--- config.mk ---
export PLATFORM = asap7
export DESIGN_NAME = uart_tx_arbiter
export DESIGN_NICKNAME = d
export VERILOG_FILES = /design/src/rtl/uart_tx_arbiter.sv
export SDC_FILE = /design/constraint.sdc
export NUM_CORES = 1
export LEC_CHECK = 0
export ABC_AREA = 1
export ABC_CLOCK_PERIOD_IN_PS = 266
export BUFFER_PORTS_ARGS = -buffer_cell BUFx2_ASAP7_75t_R
export CAP_MARGIN = 20
export CORE_MARGIN = 1.5
export CORE_UTILIZATION = 49
export CORNER = BC
export CTS_CLUSTER_DIAMETER = 10
export CTS_CLUSTER_SIZE = 10
export DETAILED_ROUTE_END_ITERATION = 10
export GPL_TIMING_DRIVEN = 0
export PLACE_DENSITY = 0.76
export SETUP_SLACK_MARGIN = 2.0
export SLEW_MARGIN = 20
export SYNTH_ARGS = -nofsm -noshare
export SYNTH_HDL_FRONTEND = slang
export SYNTH_SLANG_ARGS = --single-unit
--- constraint.sdc ---
# times in ps, capacitances in fF
create_clock -name clk -period 266 [get_ports clk]
set_input_delay 26.6 -clock clk [delete_from_list [all_inputs] [get_ports clk]]
set_output_delay 26.6 -clock clk [all_outputs]
set_load 1 [all_outputs]
--- src/rtl/uart_tx_arbiter.sv ---
// uart_tx_arbiter
// Round-robin, frame-locked arbiter sharing one UART transmitter among
// NUM_REQ byte producers. A grant is held for a whole frame, which ends
// when the owner's byte marked Req_Last has left the UART. Each byte is
// handed over through the transmitter's start/busy handshake. A gap
// timeout releases a grant whose owner stops supplying bytes mid-frame.
//
// Ports
//   clk, reset_b      : clock, synchronous active-low reset
//   Req_Valid[i]      : requester i presents a byte
//   Req_Last[i]       : that byte ends requester i's frame
//   Req_Data          : requester i's byte at [i*WORD_SIZE +: WORD_SIZE]
//   Req_Ready[i]      : one-cycle pulse, requester i's byte consumed
//   TX_Start          : one-cycle start pulse to the UART TX controller
//   TX_Data           : byte for the transmitter (valid with TX_Start)
//   TX_Busy           : UART busy, high from the cycle after TX_Start
//   Grant_Valid       : a frame grant is held
//   Grant_Id          : index of the granted requester
//   Frame_Abort       : one-cycle pulse when the gap timeout drops a grant

module uart_tx_arbiter #(
   parameter int unsigned NUM_REQ      = 4,
   parameter int unsigned REQ_ID_WIDTH = 2,
   parameter int unsigned WORD_SIZE    = 8,
   parameter int unsigned GAP_TIMEOUT  = 1023,
   parameter int unsigned GAP_WIDTH    = 10
) (
   input  logic                           clk,
   input  logic                           reset_b,
   input  logic [NUM_REQ-1:0]             Req_Valid,
   input  logic [NUM_REQ-1:0]             Req_Last,
   input  logic [NUM_REQ*WORD_SIZE-1:0]   Req_Data,
   output logic [NUM_REQ-1:0]             Req_Ready,
   output logic                           TX_Start,
   output logic [WORD_SIZE-1:0]           TX_Data,
   input  logic                           TX_Busy,
   output logic                           Grant_Valid,
   output logic [REQ_ID_WIDTH-1:0]        Grant_Id,
   output logic                           Frame_Abort
);

   localparam int unsigned LAST_ID = NUM_REQ - 1;

   typedef enum logic [1:0] {
      ST_IDLE      = 2'd0,
      ST_SEND      = 2'd1,
      ST_WAIT_ACK  = 2'd2,
      ST_WAIT_DONE = 2'd3
   } state_t;

   state_t                    state_q, state_d;
   logic [REQ_ID_WIDTH-1:0]   ptr_q, ptr_d;
   logic [REQ_ID_WIDTH-1:0]   grant_id_q, grant_id_d;
   logic [GAP_WIDTH-1:0]      gap_q, gap_d;
   logic                      last_q, last_d;
   logic                      grant_valid_q, grant_valid_d;

   // Per-requester byte view of the flat data bus
   logic [WORD_SIZE-1:0]      req_word [NUM_REQ];

   for (genvar gi = 0; gi < NUM_REQ; gi++) begin : g_word
      assign req_word[gi] = Req_Data[gi*WORD_SIZE +: WORD_SIZE];
   end

   // Granted requester's handshake signals
   logic                      g_valid;
   logic                      g_last;
   logic [WORD_SIZE-1:0]      g_data;

   assign g_valid = Req_Valid[grant_id_q];
   assign g_last  = Req_Last[grant_id_q];
   assign g_data  = req_word[grant_id_q];

   // Pointer value after the current frame ends: one past the owner
   logic [REQ_ID_WIDTH-1:0]   next_ptr;

   assign next_ptr = (grant_id_q == REQ_ID_WIDTH'(LAST_ID)) ? '0
                                                            : grant_id_q + REQ_ID_WIDTH'(1);

   // Gap count for this cycle; saturates so a disabled timeout never wraps
   logic [GAP_WIDTH-1:0]      gap_inc;

   assign gap_inc = (gap_q == '1) ? gap_q : gap_q + GAP_WIDTH'(1);

   // Round-robin search starting at ptr, wrapping modulo NUM_REQ
   logic                      win_found;
   logic [REQ_ID_WIDTH-1:0]   win_id;
   logic [REQ_ID_WIDTH-1:0]   cand;

   always_comb begin
      win_found = 1'b0;
      win_id    = '0;
      cand      = ptr_q;
      for (int unsigned i = 0; i < NUM_REQ; i++) begin
         if (!win_found && Req_Valid[cand]) begin
            win_found = 1'b1;
            win_id    = cand;
         end
         cand = (cand == REQ_ID_WIDTH'(LAST_ID)) ? '0 : cand + REQ_ID_WIDTH'(1);
      end
   end

   // Next-state and handshake outputs
   logic                      tx_start_c;
   logic [NUM_REQ-1:0]        req_ready_c;
   logic [WORD_SIZE-1:0]      tx_data_c;
   logic                      frame_abort_c;

   always_comb begin
      state_d       = state_q;
      ptr_d         = ptr_q;
      grant_id_d    = grant_id_q;
      gap_d         = gap_q;
      last_d        = last_q;
      tx_start_c    = 1'b0;
      req_ready_c   = '0;
      tx_data_c     = '0;
      frame_abort_c = 1'b0;

      unique case (state_q)
         ST_IDLE: begin
            if (win_found) begin
               grant_id_d = win_id;
               gap_d      = '0;
               state_d    = ST_SEND;
            end
         end

         ST_SEND: begin
            tx_data_c = g_data;
            if (g_valid) begin
               // A present byte waits on a busy UART without counting as a gap
               if (!TX_Busy) begin
                  tx_start_c              = 1'b1;
                  req_ready_c[grant_id_q] = 1'b1;
                  last_d                  = g_last;
                  state_d                 = ST_WAIT_ACK;
               end
            end else begin
               gap_d = gap_inc;
               if ((GAP_TIMEOUT != 0) && (gap_inc == GAP_WIDTH'(GAP_TIMEOUT))) begin
                  frame_abort_c = 1'b1;
                  ptr_d         = next_ptr;
                  state_d       = ST_IDLE;
               end
            end
         end

         ST_WAIT_ACK: begin
            if (TX_Busy) begin
               state_d = ST_WAIT_DONE;
            end
         end

         ST_WAIT_DONE: begin
            if (!TX_Busy) begin
               if (last_q) begin
                  ptr_d   = next_ptr;
                  state_d = ST_IDLE;
               end else begin
                  gap_d   = '0;
                  state_d = ST_SEND;
               end
            end
         end

         default: begin
            state_d = ST_IDLE;
         end
      endcase

      grant_valid_d = (state_d != ST_IDLE);
   end

   // State and grant registers
   always_ff @(posedge clk) begin
      if (!reset_b) begin
         state_q       <= ST_IDLE;
         ptr_q         <= '0;
         grant_id_q    <= '0;
         gap_q         <= '0;
         last_q        <= 1'b0;
         grant_valid_q <= 1'b0;
      end else begin
         state_q       <= state_d;
         ptr_q         <= ptr_d;
         grant_id_q    <= grant_id_d;
         gap_q         <= gap_d;
         last_q        <= last_d;
         grant_valid_q <= grant_valid_d;
      end
   end

   assign TX_Start    = tx_start_c;
   assign Req_Ready   = req_ready_c;
   assign TX_Data     = tx_data_c;
   assign Frame_Abort = frame_abort_c;
   assign Grant_Valid = grant_valid_q;
   assign Grant_Id    = grant_id_q;

endmodule

==> impl_metrics.tcl, run 1 <==
set metrics [dict create \
    clock-sinks 18 \
    firstDrtPassIters 2 \
    maxSlewHeadroom_pct 74.3 \
    die_h_microns 10.4 \
    syn_inst 245 \
    port_buffers 59 \
    final.fill_count 305 \
    ys_seq_elements 18 \
    hold_violations 0 \
    diodes 0 \
    die-area_sq_um 108 \
    syn_area_sq_um 26.9 \
    dr_total_vias 2349 \
    initial_core_util_pct 52.1 \
    yosys-top-cells-area "DFFHQNx1, NAND2x1, AO22x1" \
    p_sw_w 0.000354 \
    totalPowerFinal_w 0.000724 \
    clkPwrFrac_pct 8.0 \
    clk_pin_slew_worst_paths_ps 24 \
    drv_cap 0 \
    dp_slack_ps 20.4 \
    cts_hold_buf 0 \
    fin_setup_tns_ps 0 \
    wirelength_microns 615 \
    rows 26 \
    seqPwrFrac_pct 21.7 \
    ant_nets 0 \
    area_growth_pct 28.0 \
    layout_commonest_cell "BUFx2" \
    synth.distinct_cells 23 \
    layout_setup_ws_ps 7.26 \
    drcViolationCount 0 \
    nNetsFinal 366 \
    synth_nets 288 \
    worst_clock_skew_ps 2.66 \
    yosysTopAreaCell "DFFHQNx1" \
    synthFlopType "DFFHQNx1" \
    power_density_nw_per_um2 21100 \
    grt_pass1_wl_microns 985 \
    synth_top_area_share_pct 19.5 \
    ctsRootBufferMaster "BUFx2" \
    cp.required_ps 239 \
    synth_area_per_cell_sq_um 0.110 \
    yosys_warnings 1 \
    gp_congestion 0.536 \
    hp-class "in -> reg" \
    dp_hpwl_microns 498 \
    grt_pass1_vias 2147 \
    layout_common_cells "BUFx2, NAND2x1, INVx1, NOR2x1" \
    grt_usage_pct 6.84 \
    fin_hold_ws_ps 5.68 \
    hold_depth 3 \
    peakVddDrop_mv 5.79 \
    critPathLaunchType "register" \
    drv_slew 0 \
    switching_share_pct 48.9 \
    crit_fanout 5 \
    grt-ovfl-total 0 \
    static-leakage-power_nw 21.5 \
    num_io_pins 60 \
    cts_buffers 3 \
    max_freq_ghz 3.86 \
    drive_gt1_share_pct 40.7 \
    fin_crit_sh_pct 97.3 \
    yosysSeqAreaShare_pct 19.5 \
    coreArea_sq_um 51.6 \
    synthArstFlopShare_pct 0 \
    cp_data_arrival_time_ps 232 \
    clockBufferDepth 2 \
    worst_slew_pin_slew_ps 82.1 \
    die_w_microns 10.4 \
    wl_per_cell_microns 1.64 \
    critical_path_class "reg -> out" \
    status "finished, final reports clean" \
    reg2reg_depth 11 \
    cts_tree "built" \
    min_period_ps 259 \
    combPwrFrac_pct 70.3 \
    rsz0062_at_grt "true" \
    h-tree-depth 1 \
    routed_via_density 6.28 \
    clock_latency_ps 34 \
    grt_max_degree 11 \
    r2r_slack_ps 41 \
    end_kind "primary output" \
    setup_violations 0 \
    intPower_w 0.000370 \
    drt_iter0_markers 17 \
]
state kept, by name, summed over array words and instances, names as in the netlist:
register and count:
Grant_Id 2, Grant_Valid 1, gap_q 10, last_q 1, ptr_q 2, state_q 2
layout make-up:
type	instances	area, sq um	area share (%)
multi-input combinational	182	19.2	56.0
timing repair buffer	73	5.60	16.3
sequential	18	5.31	15.4
inverter	38	1.78	5.18
tap	52	1.52	4.41
buffer	7	0.583	1.70
clock buffer	4	0.335	0.976
critical path, cell delays in order, from the launching register on:
cell      delay, ps
DFFHQNx1         43
NOR2x1           19
NAND2x1          20
NOR2x2           17
NAND2x2          18
OAI21x1          12
NAND2x1          15
NOR2x1           11
NAND2x1          14
NOR2x1            9
BUFx3            16
power by group through the flow:
stage	Combinational (W)	Clock, W	Sequential [W]
final	0.000509	0.0000580	0.000157
after global routing	0.000533	0.0000620	0.000159
after CTS	0.000510	0.0000586	0.000158
after detailed placement	0.000503	0	0.000164
after global placement	0.000500	0	0.000163
after floorplan	0.000418	0	0.000161
metrics by stage:
stage               instances  cell area, sq um  utilization, %
floorplan                 245              26.9               -
global placement          356              32.7            63.4
detailed placement        356              32.7            63.4
CTS                       367              33.7            65.3
global route              374              34.4            66.7
finish                    374              34.4            66.7
cells by family (layout without fill, tap and decap cells):
family	after synthesis	after routing	share of synthesized area (%)
DFF	18	18	19.5
and+or+nand+nor	95	95	33.7
xor gates and xnor gates	4	4	2.44
AOI/OAI and AO/OA	83	83	35.5
buffers and inverters	45	122	8.79
cell usage after synthesis, types with 4 or more instances:
| library cell | count |
|---|---|
| NOR2x1 | 29 |
| OA21x2 | 17 |
| NOR2x2 | 4 |
| NAND2x2 | 5 |
| AND3x1 | 5 |
| INVx2 | 6 |
| AOI21x1 | 20 |
| NAND2x1 | 42 |
| AND2x2 | 6 |
| DFFHQNx1 | 18 |
| INVx1 | 31 |
| AO22x1 | 20 |
| AO21x1 | 8 |
| OAI21x1 | 16 |
| BUFx2 | 6 |
routing by layer:
layer / vias up / routed length, microns / GRT usage (%)
M1: 954 / - / -
M2: 1219 / 218 / 14.3
M3: 125 / 299 / 13.8
M4: 51 / 48 / 2.13
M5: 0 / 48 / 3.04
M6: 0 / 0 / 0
M7: - / 0 / 0
repair_timing:
item	4_1_cts	5_1_grt
gates resized for setup	4	1
setup endpoints to repair	1	1
pin swaps	1	8
setup buffers	7	7
endpoints found under the hold margin	0	0
path summary, 6_finish.rpt:
check | start | to
min | reset_b | gap_q[9]$_SDFFE_PN0P_
max reg2reg | ptr_q[0]$_SDFFE_PN0P_ | gap_q[8]$_SDFFE_PN0P_
max | gap_q[5]$_SDFFE_PN0P_ | Frame_Abort
min reg2reg | gap_q[7]$_SDFFE_PN0P_ | gap_q[7]$_SDFFE_PN0P_
(Power assumes the default switching activity.)
==> run 2, diff against run 1 <==
--- a/config.mk
+++ b/config.mk
@@ -5,7 +5,6 @@
 export SDC_FILE = /design/constraint.sdc
 export NUM_CORES = 1
 export LEC_CHECK = 0
-export ABC_AREA = 1
 export ABC_CLOCK_PERIOD_IN_PS = 266
 export BUFFER_PORTS_ARGS = -buffer_cell BUFx2_ASAP7_75t_R
 export CAP_MARGIN = 20
@@ -16,7 +15,7 @@
 export CTS_CLUSTER_SIZE = 10
 export DETAILED_ROUTE_END_ITERATION = 10
 export GPL_TIMING_DRIVEN = 0
-export PLACE_DENSITY = 0.76
+export PLACE_DENSITY = 0.78
 export SETUP_SLACK_MARGIN = 2.0
 export SLEW_MARGIN = 20
 export SYNTH_ARGS = -nofsm -noshare
==> run 2 against run 1 <==
Against the previous run:
- sequential cell count unchanged
- maximum frequency down 0.57%
- non-clock buffer count up 4
- global-route usage down 0.10 points
- hold slack better by 15 ps
- via count down 12%
- final cell count down 13%
- first-iteration DRC count up 41%
- die area down 12%
- largest cell class unchanged
==> impl_metrics.tcl, run 2 <==
set metrics [dict create \
    h-tree-depth 1 \
    maxSlewHeadroom_pct 85.5 \
    synth_area_per_cell_sq_um 0.110 \
    yosysTopAreaCell "DFFHQNx1" \
    firstDrtPassIters 3 \
    dp_hpwl_microns 441 \
    regMostFlops "gap_q" \
    die_h_microns 9.76 \
    intPower_w 0.000242 \
    cts_tree "built" \
    synthArstFlopShare_pct 0 \
    min_period_ps 260 \
    grt_max_degree 11 \
    cts_hold_buf 0 \
    grt_usage_pct 6.74 \
    layout_common_cells "BUFx2, AO21x1, AND2x2, INVx1, OA211x2" \
    seqPwrFrac_pct 33.1 \
    final.fill_count 250 \
    max_freq_ghz 3.84 \
    synth.distinct_cells 28 \
    nNetsFinal 320 \
    grt-ovfl-total 0 \
    yosysSeqAreaShare_pct 23.4 \
    largest_reg_flops 10 \
    final_area_sq_um 29.4 \
    drv_cap 0 \
    wl_per_cell_microns 1.69 \
    synthFlopType "DFFHQNx1" \
    peakVddDrop_mv 2.27 \
    power_density_nw_per_um2 12600 \
    layout_commonest_cell "BUFx2" \
    hold_violations 0 \
    num_io_pins 60 \
    area_growth_pct 31.1 \
    cts_buffers 3 \
    coreArea_sq_um 43.7 \
    drv_slew 0 \
    p_sw_w 0.000129 \
    yosys-top-cells-area "DFFHQNx1, AO21x1, OA211x2" \
    fin_setup_tns_ps 0 \
    gp_congestion 0.544 \
    clockBufferDepth 2 \
    clkPwrFrac_pct 15.5 \
    synth_nets 246 \
    synth_top_area_share_pct 23.4 \
    dp_slack_ps 21.8 \
    status "finished, final reports clean" \
    place_area_sq_um 28.1 \
    ctsRootBufferMaster "BUFx2" \
    dr_total_vias 2067 \
    grt_pass1_wl_microns 862 \
    fin_crit_sh_pct 97.8 \
    yosys_warnings 1 \
    drt_iter0_markers 24 \
    worst_clock_skew_ps 2.09 \
    worst_slew_pin_slew_ps 46.5 \
    grt_pass1_vias 1953 \
    switching_share_pct 34.8 \
    ant_nets 0 \
    end_kind "primary output" \
    rows 24 \
    crit_fanout 5 \
    cp_data_arrival_time_ps 234 \
    initial_core_util_pct 51.3 \
    totalPowerFinal_w 0.000371 \
    critical_path_class "reg -> out" \
    hp-class "in -> reg" \
    routed_via_density 6.38 \
    die_w_microns 9.76 \
    clk_pin_slew_worst_paths_ps 24 \
    wirelength_microns 548 \
    synth_common_cells "AO21x1, AND2x2, DFFHQNx1, INVx1, OA211x2" \
    drive_gt1_share_pct 58.0 \
    clock_latency_ps 33 \
    yosysMostFrequentCell "AO21x1" \
    drcViolationCount 0 \
    die-area_sq_um 95.3 \
    syn_inst 203 \
    combPwrFrac_pct 51.3 \
    rsz0062_at_grt "true" \
    port_buffers 59 \
    setup_violations 0 \
    layout_setup_ws_ps 5.78 \
    static-leakage-power_nw 20.8 \
    diodes 0 \
    cp.required_ps 239 \
    syn_area_sq_um 22.4 \
    critPathLaunchType "register" \
    ys_seq_elements 18 \
    clock-sinks 18 \
]
[run 2: cell count changes after synthesis, moves of 15 or more]
cell and delta:
NAND2x1 -37, NOR2x1 -25, AO21x1 +22, AO22x1 -20, OA211x2 +18, AOI21x1 -16, AND2x2 +15
[run 2: power groups by stage]
stage          clock network [W]  registers [W]  logic [W]
4_1_cts                0.0000588       0.000123   0.000190
3_3_place_gp                   0       0.000129   0.000183
3_5_place_dp                   0       0.000129   0.000184
6_report               0.0000576       0.000123   0.000190
5_1_grt                0.0000603       0.000124   0.000198
2_1_floorplan                  0       0.000127   0.000141
[run 2: path summary, 6_finish.rpt]
| kind | from | end | slack, ps | cells after the start |
|---|---|---|---|---|
| worst min register to register | gap_q[9]$_SDFFE_PN0P_ | gap_q[9]$_SDFFE_PN0P_ | 42 | 1 |
| worst min-delay path | reset_b | gap_q[2]$_SDFFE_PN0P_ | 21 | 3 |
| worst max register to register | gap_q[0]$_SDFFE_PN0P_ | ptr_q[1]$_SDFFE_PN0P_ | 31 | 7 |
| worst max-delay path | gap_q[0]$_SDFFE_PN0P_ | Frame_Abort | 6 | 6 |
[run 2: through the flow]
| stage | util, % | cells | hold slack [ps] |
|---|---|---|---|
| 2_1_floorplan | - | 203 | 39.0 |
| 3_3_place_gp | 64.3 | 310 | 40.7 |
| 4_1_cts | 66.6 | 321 | 19.6 |
| 3_5_place_dp | 64.3 | 310 | 41.5 |
| 5_1_grt | 67.2 | 324 | 20.3 |
| 6_report | 67.2 | 324 | 20.7 |
[run 2: per-layer routing]
| layer | GRT usage [%] | share of wire, % | vias up | routed length [microns] |
|---|---|---|---|---|
| M1 | - | - | 867 | - |
| M2 | 13.1 | 35 | 1047 | 193 |
| M3 | 12.0 | 43 | 132 | 233 |
| M4 | 6.08 | 19 | 21 | 105 |
| M5 | 2.00 | 2.7 | 0 | 15 |
| M6 | 0 | 0 | 0 | 0 |
| M7 | 0 | 0 | - | 0 |
[run 2: worst max-delay path, cell delays in order (launching register included)]
cell and delay [ps]:
DFFHQNx2 47, OR5x2 47, OR3x1 28, OA22x2 21, OR5x1 34, INVx1 8
BUFx2 14
[run 2: cell type report]
class                   instances  area, sq um  share of cell area [%]
multi-input cells             152         15.2                    51.8
flip-flops and latches         18         5.31                    18.1
inverters                      18        0.787                    2.68
clock buffers                   4        0.335                    1.14
repair buffers                 69         5.18                    17.6
well taps                      48         1.40                    4.76
plain buffers                  15         1.17                    3.97
[run 2: kinds of logic (layout without fill, tap and decap cells)]
kind of cell	Yosys count	in the layout	synth area share (%)
simple gates	76	76	31.9
compound gates	74	74	34.6
buf+inv	33	106	8.71
flops	18	18	23.4
xor+xnor	2	2	1.43
[run 2: timing repair]
| item | in CTS | in global routing |
|---|---|---|
| gates resized for setup | 3 | 1 |
| hold endpoints to repair | 0 | 0 |
| setup endpoints to repair | 1 | 3 |
| setup buffers | 7 | 3 |
| pin swaps | 2 | 3 |
| gates cloned | 0 | 0 |
